**config.mk**
```make
export PLATFORM = asap7
export DESIGN_NAME = shift_arbiter
export DESIGN_NICKNAME = d
export VERILOG_FILES = /design/src/rtl/shift_arbiter.sv
export SDC_FILE = /design/constraint.sdc
export NUM_CORES = 1
export LEC_CHECK = 0
export BUFFER_PORTS_ARGS = -buffer_cell BUFx2_ASAP7_75t_R
export CORE_AREA = 3 3 13.2 13.4
export CORNER = WC
export DETAILED_ROUTE_END_ITERATION = 8
export DIE_AREA = 0 0 16.2 16.4
export GPL_TIMING_DRIVEN = 0
export PLACE_DENSITY = 0.87
export SLEW_MARGIN = 20
export SYNTH_ARGS = -nofsm -noshare
export SYNTH_HDL_FRONTEND = slang
export SYNTH_SLANG_ARGS = --single-unit
```
**constraint.sdc**
```tcl
# times in ps, capacitances in fF
create_clock -name clk -period 850 [get_ports clk]
set_input_delay 127.5 -clock clk [delete_from_list [all_inputs] [get_ports clk]]
set_output_delay 127.5 -clock clk [all_outputs]
set_load 2 [all_outputs]
```
**src/rtl/shift_arbiter.sv**
```systemverilog
// Two-port arbiter in front of the combinational 16-bit shifter (SLL/SRA/ROR).
// Grants one requester, latches its operands, and returns a registered result with a done pulse.
module shift_arbiter #(
    parameter int RR_EN = 1,
    parameter int DW    = 16
) (
    input  logic          clk,
    input  logic          rst_n,
    input  logic          req0,
    input  logic [1:0]    mode0,
    input  logic [3:0]    val0,
    input  logic [DW-1:0] data0,
    input  logic          req1,
    input  logic [1:0]    mode1,
    input  logic [3:0]    val1,
    input  logic [DW-1:0] data1,
    output logic          gnt0,
    output logic          gnt1,
    output logic          done0,
    output logic          done1,
    output logic          err,
    output logic [DW-1:0] result,
    output logic          busy
);

    typedef enum logic [1:0] {IDLE, EXEC, DONE} state_t;

    state_t          state, state_nxt;
    logic            owner, owner_nxt;
    logic            rr_ptr, rr_ptr_nxt;
    logic            gnt0_nxt, gnt1_nxt, done0_nxt, done1_nxt, err_nxt, busy_nxt;
    logic            pick, latch, capture;
    logic [1:0]      op_mode;
    logic [3:0]      op_val;
    logic [DW-1:0]   op_data;

    function automatic logic [DW-1:0] shift_op(input logic [1:0] mode,
                                                input logic [3:0] amt,
                                                input logic [DW-1:0] d);
        logic signed [DW-1:0] sd;
        logic [2*DW-1:0]      dd;
        sd = $signed(d);
        // Rotating the doubled word right leaves the wrapped bits in the low half.
        dd = {d, d} >> amt;
        case (mode)
            2'b00:   shift_op = d << amt;
            2'b01:   shift_op = sd >>> amt;
            2'b10:   shift_op = dd[DW-1:0];
            default: shift_op = '0;
        endcase
    endfunction

    always_comb begin
        state_nxt  = state;
        owner_nxt  = owner;
        rr_ptr_nxt = rr_ptr;
        gnt0_nxt   = gnt0;
        gnt1_nxt   = gnt1;
        done0_nxt  = 1'b0;
        done1_nxt  = 1'b0;
        err_nxt    = 1'b0;
        busy_nxt   = busy;
        pick       = 1'b0;
        latch      = 1'b0;
        capture    = 1'b0;
        case (state)
            IDLE: begin
                if (req0 || req1) begin
                    // With both asking, round-robin follows rr_ptr; otherwise the lone requester wins.
                    pick      = (req0 && req1) ? ((RR_EN != 0) ? rr_ptr : 1'b0) : req1;
                    owner_nxt = pick;
                    gnt0_nxt  = !pick;
                    gnt1_nxt  = pick;
                    busy_nxt  = 1'b1;
                    latch     = 1'b1;
                    state_nxt = EXEC;
                end
            end
            EXEC: begin
                capture   = 1'b1;
                done0_nxt = !owner;
                done1_nxt = owner;
                err_nxt   = (op_mode == 2'b11);
                state_nxt = DONE;
            end
            DONE: begin
                gnt0_nxt  = 1'b0;
                gnt1_nxt  = 1'b0;
                busy_nxt  = 1'b0;
                if (RR_EN != 0) rr_ptr_nxt = !owner;
                state_nxt = IDLE;
            end
            default: state_nxt = IDLE;
        endcase
    end

    always_ff @(posedge clk or negedge rst_n) begin
        if (!rst_n) begin
            state  <= IDLE;
            owner  <= 1'b0;
            rr_ptr <= 1'b0;
            gnt0   <= 1'b0;
            gnt1   <= 1'b0;
            done0  <= 1'b0;
            done1  <= 1'b0;
            err    <= 1'b0;
            busy   <= 1'b0;
        end else begin
            state  <= state_nxt;
            owner  <= owner_nxt;
            rr_ptr <= rr_ptr_nxt;
            gnt0   <= gnt0_nxt;
            gnt1   <= gnt1_nxt;
            done0  <= done0_nxt;
            done1  <= done1_nxt;
            err    <= err_nxt;
            busy   <= busy_nxt;
        end
    end

    // Operands are frozen at the grant edge; the shifter sees only these copies.
    always_ff @(posedge clk or negedge rst_n) begin
        if (!rst_n) begin
            op_mode <= 2'b00;
            op_val  <= 4'd0;
            op_data <= '0;
            result  <= '0;
        end else begin
            if (latch) begin
                op_mode <= pick ? mode1 : mode0;
                op_val  <= pick ? val1  : val0;
                op_data <= pick ? data1 : data0;
            end
            if (capture) result <= shift_op(op_mode, op_val, op_data);
        end
    end

endmodule

```
* Word level (Yosys, flattened, before mapping)
Cells that the tools add are included.
Operators by class: equality and inequality tests 6, shift-type cells 3, multiplexer cells 21, reduce and logical (&&, ||, !) cells 9
Operators with widths (count):
- case mux 16 bit (3 select lines) | 1
- right shift 32 x 4 -> 16 bit | 1
- two-way mux 16 bit | 1
- << shifter 16 x 4 -> 16 bit | 1
- >>> shifter 16 x 4 -> 16 bit | 1
- two-way mux 1 bit | 12
- == test 2 bit (second input constant) | 3
- case mux 1 bit (2 select lines) | 3
- == test 2 x 1 -> 1 bit (second input constant) | 2
- zero test 2 bit | 2
- two-way mux 2 bit | 2
- two-way mux 4 bit | 1
- case mux 2 bit (2 select lines) | 1
- AND reduction 2 bit | 2
- zero test 1 bit | 2
- != test 2 bit (second input constant) | 1
- nonzero test 2 bit | 1
- logical AND 1 bit | 1
- logical OR 1 bit | 1
Storage, ports and cells: register bits 48, input bits 48, output and inout bits 22, word-level logic and storage cells 52

* Longest topological paths before layout
Gate-level depths: netlist of run 1.
depth in word-level cells 5, gate-level depth with buffers 9, gate-level depth less buffers 6

* Worst setup path after synthesis of run 1
No wires, ideal clock.
kind register to register, start point reg op_val[1], end point reg result[8], library setup time 39.7 ps, data arrival time 421.9 ps, required time 810.3 ps, setup slack 388.5 ps, cell stages (with the launch flop) 9, buffers on the path 2, clock period less this slack 461.5 ps, cells stage by stage DFFASRHQNx1 -> BUFx6f -> BUFx12f -> OR2x2 -> OA211x2 -> AO21x1 -> OA211x2 -> OA221x2 -> AOI22x1
On the way: longest elaborated chain between the ends 2, elaborated cells between the ends (all ways) 4, classes of those cells shift: 3; mux: 1
Ends and longest elaborated chain:
- from (decl) | line 34 | logic [3:0] op_val;
- from (signal assigned) | line 131 | op_val <= pick ? val1 : val0;
- right shift 32 x 4 -> 16 bit, or another cell as far along | line 44 | dd = {d, d} >> amt;
- case mux 16 bit (3 select lines) (*) | line 45 | case (mode)
- to (signal assigned) | line 134 | if (capture) result <= shift_op(op_mode, op_val, op_data);
- to (decl) | line 22 | output logic [DW-1:0] result,
Every way passes the cells marked *; elsewhere a longest branch is shown, timed or not. A chain may end at the register's enable or synchronous reset.

* Worst setup path after layout of run 1
start point reg state[0], end point reg result[3]
On the way: longest elaborated chain between the ends 2
Ends and longest elaborated chain:
- from (decl) | line 28 | state_t state, state_nxt;
- from (signal assigned) | line 109 | state <= state_nxt;
- == test 2 x 1 -> 1 bit | line 66 | case (state)
- two-way mux 1 bit | line 66
No other way between the ends.

==> metrics, run 1 <==
DR WL M3=roughly 830 µm; Slew @ Worst Pin=227.4 ps; vias in the first global route=around 5200; IO Pins=70; Setup Skew=~12 ps; # DRC=0; area occupied by multi-input gates=approximately 40 µm²; asr flop ratio synth=100.0%; Pwr Density=roughly 8000 nW/µm²; Final Util=approximately three quarters; gr ovfl total=0; area of the core=~100 µm²; Area Growth Syn to Fin=15.75%; Starting DRT DRC Count=116; first-pass detailed-route iteration total=4; Synth cell types=35; wire length per cell=roughly 2.4 µm; Fillers=around 570; Fin Setup TNS=0 ps; commonest non-fill, non-tap cell in the layout=BUFx2; largest family of logic cells by synthesized area=compound AO/OA/AOI/OAI gates; Layout Cells excl Fill=roughly 700; antenna diode count=0; fin crit period=around 520 ps; Final #Nets=roughly 690; leakage dissipation=around 690 nW; CTS Hold Buffers Added=0; Seq/Total Area, Yosys=28.41%; Clk Latency, worst-skew pair=~91 ps; placed insts=between 700 and 800; Seq cells post-synth=between 40 and 50; Starting Density=about 63%; Simple-Gate Fraction of Synth Area=17.10%; clk slew on worst S/H paths=75 ps; adder-cell area share of the yosys netlist=0%; total setup buffers inserted after CTS=0; Sw Pwr=~0.28 mW; Clock Sinks=48; Internal=0.3105 mW; Post-Syn Instances=roughly 520; top_reg_cell synth=DFFASRHQNx1; total routed wirelength=approximately 1.7 mm; H-tree Lvls=2; die width=~16 µm; Reg2Reg Setup Slack=approximately 330 ps; R2R cell count=6; Max-Cap Viols=0; Worst Path Required=about 910 ps; clock tree buffer depth=2; final setup margin=~330 ps; # rows=37; CP Class=register to register; outcome=finished clean; storage element area=18.20 µm²; Worst Setup End Kind=register; Die Footprint=approximately 270 µm²; Clk network pwr share=4.2%; FF-to-FF End=result[3]$_DFFE_PN0P_; M4 routed WL=328 µm; fmax=approximately 1.9 GHz; Netlist Area Pre-Place=~64 µm²; Worst VDD drop=between 0.002 and 0.003 V; global-route wire length before repair=2.670 mm; combinational share of power=about three quarters; layout cell share with drive strength beyond 1=between 40% and 50%; via count=between 5000 and 6000; hold crit path type=input port to asynchronous set/reset pin; CP Max Fanout=10; xor/xnor share of the synthesized area=0%; largest net degree at the start of global routing=49; Via density=7.758; Critical path origin=state[0]$_DFFE_PN0P_; Yosys Warn Count=1; Post-CTS Resized=0; Rel. slew slack=roughly 29%; root buffer cell=BUFx2; unrepaired setup endpoints after global routing=false; Detail Route Antenna Nets=0; die height=16.40 µm; CP arrival=between 500 and 600 ps; IO buf count=69; hpwl dp=1.443 mm; number of CTS-inserted buffers=5; Flop pwr share=around a fifth; Final Max Tran Viols=0; r2r startpoint=state[0]$_DFFE_PN0P_; Final period util=~60%; global placer's final weighted congestion=approximately 0.63; WHS=between 50 and 60 ps; Avg Inst Size Synth=between 0.1 and 0.15 µm²; CTS tree=done; Pwr Total=slightly below 0.6 mW; area fraction in compound gates after synthesis=between 40% and 50%; Final Cell Area=approximately 74 µm²; Final Hold Fails=0; most frequent cells in the layout=BUFx2, AO21x1, INVx1, OA21x2; GRT Resource Usage Total=7.690%; Setup WS pre-CTS=349.7 ps; switching share of power=a little under half; final setup fails=0; Area after DPL=approximately 73 µm²; DRT M2 WL=489 µm; Worst setup SP type=register
## final cells by class
type / instances / share of cell area [%]
multi-input combinational: 372 / 53.84
inverter: 59 / 3.500
buffer: 41 / 4.444
sequential: 48 / 24.54
timing repair buffer: 69 / 6.804
clock buffer: 5 / 0.4916
tie: 48 / 2.832
clock inverter: 3 / 0.6293
tap: 74 / 2.911
## state kept, by name, indices dropped and copies added, names as in the netlist
| name | flops |
|---|---|
| op_data | 16 |
| result | 16 |
| op_val | 4 |
| op_mode | 2 |
| state | 2 |
| busy | 1 |
| done0 | 1 |
| done1 | 1 |
| err | 1 |
| gnt0 | 1 |
| gnt1 | 1 |
| owner | 1 |
| rr_ptr | 1 |
## per-layer routing
| layer | vias to the layer above | GRT usage (%) | share of wire [%] |
|---|---|---|---|
| M1 | 2081 | - | - |
| M2 | 2880 | 14.22 | 28 |
| M3 | 541 | 15.95 | 48 |
| M4 | 76 | 4.659 | 19 |
| M5 | 0 | 2.636 | 5.2 |
| M6 | 0 | 0 | 0 |
| M7 | - | 0 | 0 |
## Yosys cell counts, types with 11 or more instances
library cell | instances | area [µm²]
NOR2x1 | 11 | 0.9623
BUFx2 | 36 | 2.624
OR3x1 | 28 | 2.449
OR2x2 | 11 | 0.9623
AOI22x1 | 11 | 1.604
OA211x2 | 40 | 4.666
AND3x1 | 11 | 0.9623
AND2x2 | 24 | 2.100
INVx1 | 58 | 2.537
AO21x1 | 62 | 5.424
OA21x2 | 58 | 5.919
DFFASRHQNx1 | 48 | 18.20
AO22x1 | 24 | 3.149
NAND2x1 | 31 | 2.712
AOI21x1 | 15 | 1.750
## worst max-delay path, cell delays in order, from the launching register on
cell and delay (ps):
DFFASRHQNx1 120, INVx1 53, NAND2x1 78, INVx1 71, BUFx2 71, OA211x2 71
AOI22x1 22
## worst max path at each step
stage	slack, ps	cells after the start	to
2_1_floorplan	388	8	result[8]$_DFFE_PN0P_
3_3_place_gp	357	6	result[12]$_DFFE_PN0P_
3_5_place_dp	350	6	result[12]$_DFFE_PN0P_
4_1_cts	335	6	result[3]$_DFFE_PN0P_
5_1_grt	308	6	result[3]$_DFFE_PN0P_
6_report	326	6	result[3]$_DFFE_PN0P_
## kinds of logic after synthesis
family,Yosys count
compound gates,250
simple gates,122
buf+inv,100
flops,48
other cells,1
## power groups by stage
stage / registers [mW] / clock network (mW) / logic (mW)
6_report: 0.112 / 0.0248 / 0.455
4_1_cts: 0.112 / 0.0253 / 0.448
3_3_place_gp: 0.113 / 0 / 0.440
3_5_place_dp: 0.114 / 0 / 0.447
2_1_floorplan: 0.110 / 0 / 0.377
5_1_grt: 0.114 / 0.0268 / 0.471
(Power assumes the default switching activity.)
==> run 2: changes to the inputs <==
--- a/config.mk
+++ b/config.mk
@@ -6,12 +6,12 @@
 export NUM_CORES = 1
 export LEC_CHECK = 0
 export BUFFER_PORTS_ARGS = -buffer_cell BUFx2_ASAP7_75t_R
-export CORE_AREA = 3 3 13.2 13.4
+export CORE_AREA = 3 3 14.1 14.3
 export CORNER = WC
 export DETAILED_ROUTE_END_ITERATION = 8
-export DIE_AREA = 0 0 16.2 16.4
+export DIE_AREA = 0 0 17.1 17.3
 export GPL_TIMING_DRIVEN = 0
-export PLACE_DENSITY = 0.87
+export PLACE_DENSITY = 0.78
 export SLEW_MARGIN = 20
 export SYNTH_ARGS = -nofsm -noshare
 export SYNTH_HDL_FRONTEND = slang
==> constraint.sdc (replaced) <==
# times in ps, capacitances in fF
create_clock -name clk -period 475 [get_ports clk]
set_input_delay 71.25 -clock clk [delete_from_list [all_inputs] [get_ports clk]]
set_output_delay 71.25 -clock clk [all_outputs]
set_load 2 [all_outputs]
==> run 2 against run 1 <==
The run now ends with negative setup slack unresolved. Flip-flop and latch count did not move. Clock power rose by 110%. Die area rose by 11%. Non-clock buffer count rose by 16. Sequential power rose by 79%. Combinational power rose by 84%. Worst setup slack got worse by 340 ps. Hold slack got worse by 31 ps. Critical path depth rose by 2. Global-route usage fell by 0.76 points. Clock-buffer cell count did not move. Critical path type unchanged. Largest power group unchanged.
==> metrics, run 2 (synthesized netlist as in run 1, its figures left out) <==
wire length per cell=2.410 µm (-0.52%); CTS tree=done; M4 routed WL=319 µm (-2.7%); IO Pins=70 (unchanged); unrepaired setup endpoints after global routing=true; global placer's final weighted congestion=0.6808 (+7.6%); Detail Route Antenna Nets=0 (unchanged); die height=17.30 µm (+5.5%); biggest regs=op_data x16, result x16, op_val x4; Clk Latency, worst-skew pair=88 ps (-3 ps); Fillers=637 (+11%); H-tree Lvls=2 (unchanged); Setup Skew=6.438 ps (-5.089 ps); final setup fails=7 (+7); Slew @ Worst Pin=137.5 ps (-89.86 ps); Pwr Density=14280 nW/µm² (+79%); failing checks=negative setup slack; Area Growth Syn to Fin=19.28%; gr ovfl total=0 (unchanged); storage element area=18.20 µm² (unchanged); DR WL M3=843 µm (+1.1%); first-pass detailed-route iteration total=4 (unchanged); hpwl dp=1.473 mm (+2.1%); area occupied by multi-input gates=40.10 µm² (+0.44%); layout cell share with drive strength beyond 1=44.78% (+3.2 points); Final Hold Fails=0 (unchanged); Die Footprint=295.8 µm² (+11%); Final #Nets=708 (+2.3%); fin crit period=486.4 ps (-37.46 ps); WHS=21.97 ps (-30.69 ps); via count=5673 (+1.7%); area of the core=119.6 µm² (+18%); CP Max Fanout=6 (-4); hold crit path type=input port to asynchronous set/reset pin; fmax=2.056 GHz (+7.7%); number of CTS-inserted buffers=5 (unchanged); Pwr Total=1.091 mW (+84%); CP Class=register to register; root buffer cell=BUFx4; clock tree buffer depth=2 (unchanged); Worst Path Required=531 ps (-378 ps); Starting Density=53.57% (-9.6 points); Worst setup SP type=register; Clock Sinks=48 (unchanged); commonest non-fill, non-tap cell in the layout=BUFx2; Via density=7.656 (-1.3%); leakage dissipation=732.0 nW (+5.7%); IO buf count=69 (unchanged); Rel. slew slack=57.03% (+28 points); clk slew on worst S/H paths=45 ps (-30 ps); total routed wirelength=1.786 mm (+2.5%); vias in the first global route=5150 (-1.1%); Final period util=102.4% (+41 points); # rows=40 (+8.1%); largest net degree at the start of global routing=25 (-49%); DRT M2 WL=552 µm (+13%); # DRC=0 (unchanged); final setup margin=-11.37 ps (-337.5 ps); Starting DRT DRC Count=158 (+36%); Final Max Tran Viols=0 (unchanged); global-route wire length before repair=2.718 mm (+1.8%); die width=17.10 µm (+5.6%); CP arrival=542 ps (-40 ps); antenna diode count=0 (unchanged); Worst Setup End Kind=register; Worst VDD drop=0.006422 V (+120%); most frequent cells in the layout=BUFx2, AO21x1, OA21x2; GRT Resource Usage Total=6.931% (-0.76 points); Max-Cap Viols=0 (unchanged); outcome=complete, but fails checks
## run 2: where the power goes
part	switching [mW]	internal [mW]	total, mW
combinational	0.437	0.401	0.838
sequential	0.0378	0.163	0.201
clock	0.0335	0.0178	0.0512
total	0.508	0.582	1.09
## run 2: final cells by class
type | count | share of cell area (%)
tie cells | 48 | 2.748
inverters | 59 | 3.454
flip-flops and latches | 48 | 23.82
plain buffers | 41 | 4.447
repair buffers | 85 | 8.721
well taps | 80 | 3.053
multi-input cells | 372 | 52.48
clock buffers | 5 | 0.6679
clock inverters | 3 | 0.6107
## run 2: what timing repair did
item	in CTS	in global routing
pin swaps	2	6
hold endpoints to repair	5	0
cloned	2	0
hold buffers	2	0
endpoints found under the setup margin	11	19
setup buffers	9	1
gates resized for setup	14	5
## run 2: final timing paths
| path | startpoint | end | slack [ps] | cells after the start |
|---|---|---|---|---|
| max reg2reg | op_val[1]$_DFFE_PN0P_ | result[8]$_DFFE_PN0P_ | -11 | 8 |
| max in group asynchronous | rst_n | op_data[1]$_DFFE_PN0P_ | 420 | 3 |
| min reg2reg | result[5]$_DFFE_PN0P_ | result[5]$_DFFE_PN0P_ | 82 | 1 |
| max | op_val[1]$_DFFE_PN0P_ | result[8]$_DFFE_PN0P_ | -11 | 8 |
| min in group clk | data0[6] | op_data[6]$_DFFE_PN0P_ | 34 | 4 |
| min | rst_n | result[14]$_DFFE_PN0P_ | 22 | 3 |
## run 2: worst max-delay path: stages, from the launching register on
cell,delay (ps)
DFFASRHQNx1,119
BUFx6f,45
BUFx12f,28
OR2x2,38
OA211x2,54
AO21x1,39
OA211x2,52
OA221x2,57
AOI22x1,21
## run 2: metrics by stage
stage / TNS, ps / util (%) / area [µm²] / instances / worst slack [ps]
final: -46.92 / 63.90 / 76.40 / 741 / -11.37
after global routing: -130.8 / 63.90 / 76.40 / 741 / -20.20
after CTS: -27.33 / 63.77 / 76.24 / 740 / -9.023
after detailed placement: -75.41 / 61.90 / 74.01 / 719 / -22.26
after global placement: -59.10 / 61.45 / 73.47 / 717 / -22.11
after floorplan: 0 / - / 66.11 / 568 / 13.46
## run 2: routing by layer
metal  global-route usage, %  part of all wire [%]
M7                         0                     0
M6                         0                     0
M3                     13.81                    47
M4                     3.993                    18
M2                     13.85                    31
M5                     2.096                   4.0
==> run 3: changes to the inputs <==
--- a/config.mk
+++ b/config.mk
@@ -6,10 +6,11 @@
 export NUM_CORES = 1
 export LEC_CHECK = 0
 export BUFFER_PORTS_ARGS = -buffer_cell BUFx2_ASAP7_75t_R
-export CORE_AREA = 3 3 14.1 14.3
+export CORE_AREA = 1.2 1.2 10.6 14.6
 export CORNER = WC
+export CTS_CLUSTER_DIAMETER = 25
 export DETAILED_ROUTE_END_ITERATION = 8
-export DIE_AREA = 0 0 17.1 17.3
+export DIE_AREA = 0 0 11.8 15.8
 export GPL_TIMING_DRIVEN = 0
 export PLACE_DENSITY = 0.78
 export SLEW_MARGIN = 20
==> run 3 against run 2 <==
The flow still finishes with violations (negative setup slack). Cell count is 1.3% higher. Sequential power hardly changed. Fmax is 0.44% higher. Largest power group unchanged. Highest routed layer unchanged.
==> metrics, run 3 (synthesized netlist as in run 1, its figures left out) <==
# DRC=0 (unchanged); leakage dissipation=717.0 nW (-2.0%); M4 routed WL=148 µm (-54%); CTS tree=done; area of the core=123.6 µm² (+3.4%); Area Growth Syn to Fin=18.71%; most frequent cells in the layout=BUFx2, OA21x2, AO21x1; Fin Setup TNS=-13.70 ps (+33.22 ps); Final Max Tran Viols=0 (unchanged); layout cell share with drive strength beyond 1=44.26% (-0.52 points); clk slew on worst S/H paths=45 ps (about the same); unrepaired setup endpoints after global routing=true; gr ovfl total=0 (unchanged); antenna diode count=0 (unchanged); outcome=complete, but fails checks; global-route wire length before repair=2.594 mm (-4.6%); Final Cell Area=76.03 µm² (-0.48%); Worst setup SP type=register; Final period util=101.9% (-0.45 points); CP Max Fanout=10 (+4); total routed wirelength=1.660 mm (-7.1%); Slew @ Worst Pin=218.9 ps (+81.44 ps); Rel. slew slack=31.58% (-25 points); root buffer cell=BUFx4; fmax=2.065 GHz (+0.44%); CP Class=register to register; Detail Route Antenna Nets=0 (unchanged); Via density=7.454 (-2.6%); Setup Skew=5.664 ps (-0.7734 ps); placed insts=735 (+2.2%); first-pass detailed-route iteration total=4 (unchanged); # rows=49 (+23%); WHS=11.17 ps (-10.80 ps); Worst Setup End Kind=register; DRT M2 WL=476 µm (-14%); CTS Hold Buffers Added=0 (-2); DR WL M3=913 µm (+8.3%); biggest regs=op_data x16, result x16, op_val x4; Layout Cells excl Fill=751 (+1.3%); final setup fails=3 (-4); Clock Sinks=48 (unchanged); wire length per cell=2.210 µm (-8.3%); Setup WS pre-CTS=-27.78 ps (-5.519 ps); commonest non-fill, non-tap cell in the layout=BUFx2; number of CTS-inserted buffers=5 (unchanged); Clk Latency, worst-skew pair=86 ps (-2 ps); largest net degree at the start of global routing=49 (+96%); vias in the first global route=5348 (+3.8%); via count=5598 (-1.3%); Starting DRT DRC Count=146 (-7.6%); die height=15.80 µm (-8.7%); Max-Cap Viols=0 (unchanged); failing checks=negative setup slack; Final Hold Fails=0 (unchanged); hpwl dp=1.375 mm (-6.6%); Fillers=719 (+13%); die width=11.80 µm (-31%); GRT Resource Usage Total=10.76% (+3.8 points); IO buf count=69 (unchanged); Starting Density=51.82% (-1.8 points); Worst Path Required=532 ps (about the same); fin crit period=484.3 ps (-2.122 ps); CP arrival=541 ps (about the same); clock tree buffer depth=2 (unchanged); Area after DPL=74.01 µm² (unchanged); Pwr Density=14270 nW/µm² (about the same); final setup margin=-9.251 ps (+2.122 ps); IO Pins=70 (unchanged); global placer's final weighted congestion=0.6912 (+1.5%); Die Footprint=186.4 µm² (-37%); hold crit path type=input port to asynchronous set/reset pin; H-tree Lvls=2 (unchanged); Worst VDD drop=0.003688 V (-43%); Final #Nets=700 (-1.1%)
run 3: changes by cell type in the layout (fill, tap and decap cells not counted), moves of 2 or more:
cell     change
BUFx2        -6
BUFx3        +2
INVx2        +2
BUFx12f      -2
INVx1        -2
AO22x1       +2
BUFx4f       -3
AO22x2       -2
run 3: critical path, stage by stage (launching register included):
cell and delay [ps]:
DFFASRHQNx1 111, BUFx6f 45, BUFx12f 31, OR2x6 41
OA211x2 54, AO21x1 39, OA211x2 52, OA221x2 58
AOI22x1 22
run 3: power by group:
| group | internal [mW] | switching, mW | leakage (nW) |
|---|---|---|---|
| registers | 0.163 | 0.0373 | 115 |
| clock network | 0.0177 | 0.0323 | 12.3 |
| logic | 0.396 | 0.438 | 590 |
| total | 0.577 | 0.507 | 717 |
run 3: area by class of cell:
type	count	area, µm²	area share, %
inverter	59	2.668	3.509
clock buffer	5	0.5103	0.6711
multi-input combinational	372	40.17	52.83
clock inverter	3	0.4666	0.6136
buffer	41	3.412	4.487
tap	98	2.858	3.758
tie	48	2.100	2.761
timing repair buffer	77	5.657	7.440
sequential	48	18.20	23.93
run 3: timing repair:
action	in CTS	in global routing
endpoints found under the setup margin	9	19
gates resized for setup	11	8
setup buffers	2	6
pin swaps	0	1
run 3: final timing paths:
kind	start	endpoint	slack, ps	cells past startpoint
setup / recovery	op_val[1]$_DFFE_PN0P_	result[8]$_DFFE_PN0P_	-9	8
hold / removal	rst_n	err$_DFF_PN0_	11	1
setup reg to reg	op_val[1]$_DFFE_PN0P_	result[8]$_DFFE_PN0P_	-9	8
hold reg to reg	busy$_DFFE_PN0P_	busy$_DFFE_PN0P_	82	1
max in group asynchronous	rst_n	op_data[12]$_DFFE_PN0P_	404	1
min in group clk	data0[6]	op_data[6]$_DFFE_PN0P_	36	4
run 3: layer usage:
layer | track usage (%) | part of all wire, %
M2 | 19.13 | 29
M5 | 5.013 | 7.3
M7 | 0 | 0
M6 | 0 | 0
M4 | 2.382 | 8.9
M3 | 25.22 | 55
run 3: metrics by stage:
| stage | utilization, % | power (mW) |
|---|---|---|
| global placement | 59.87 | 0.9913 |
| global route | 61.52 | 1.118 |
| CTS | 61.00 | 1.061 |
| floorplan | - | 0.8707 |
| detailed placement | 59.88 | 1.003 |
| finish | 61.52 | 1.085 |
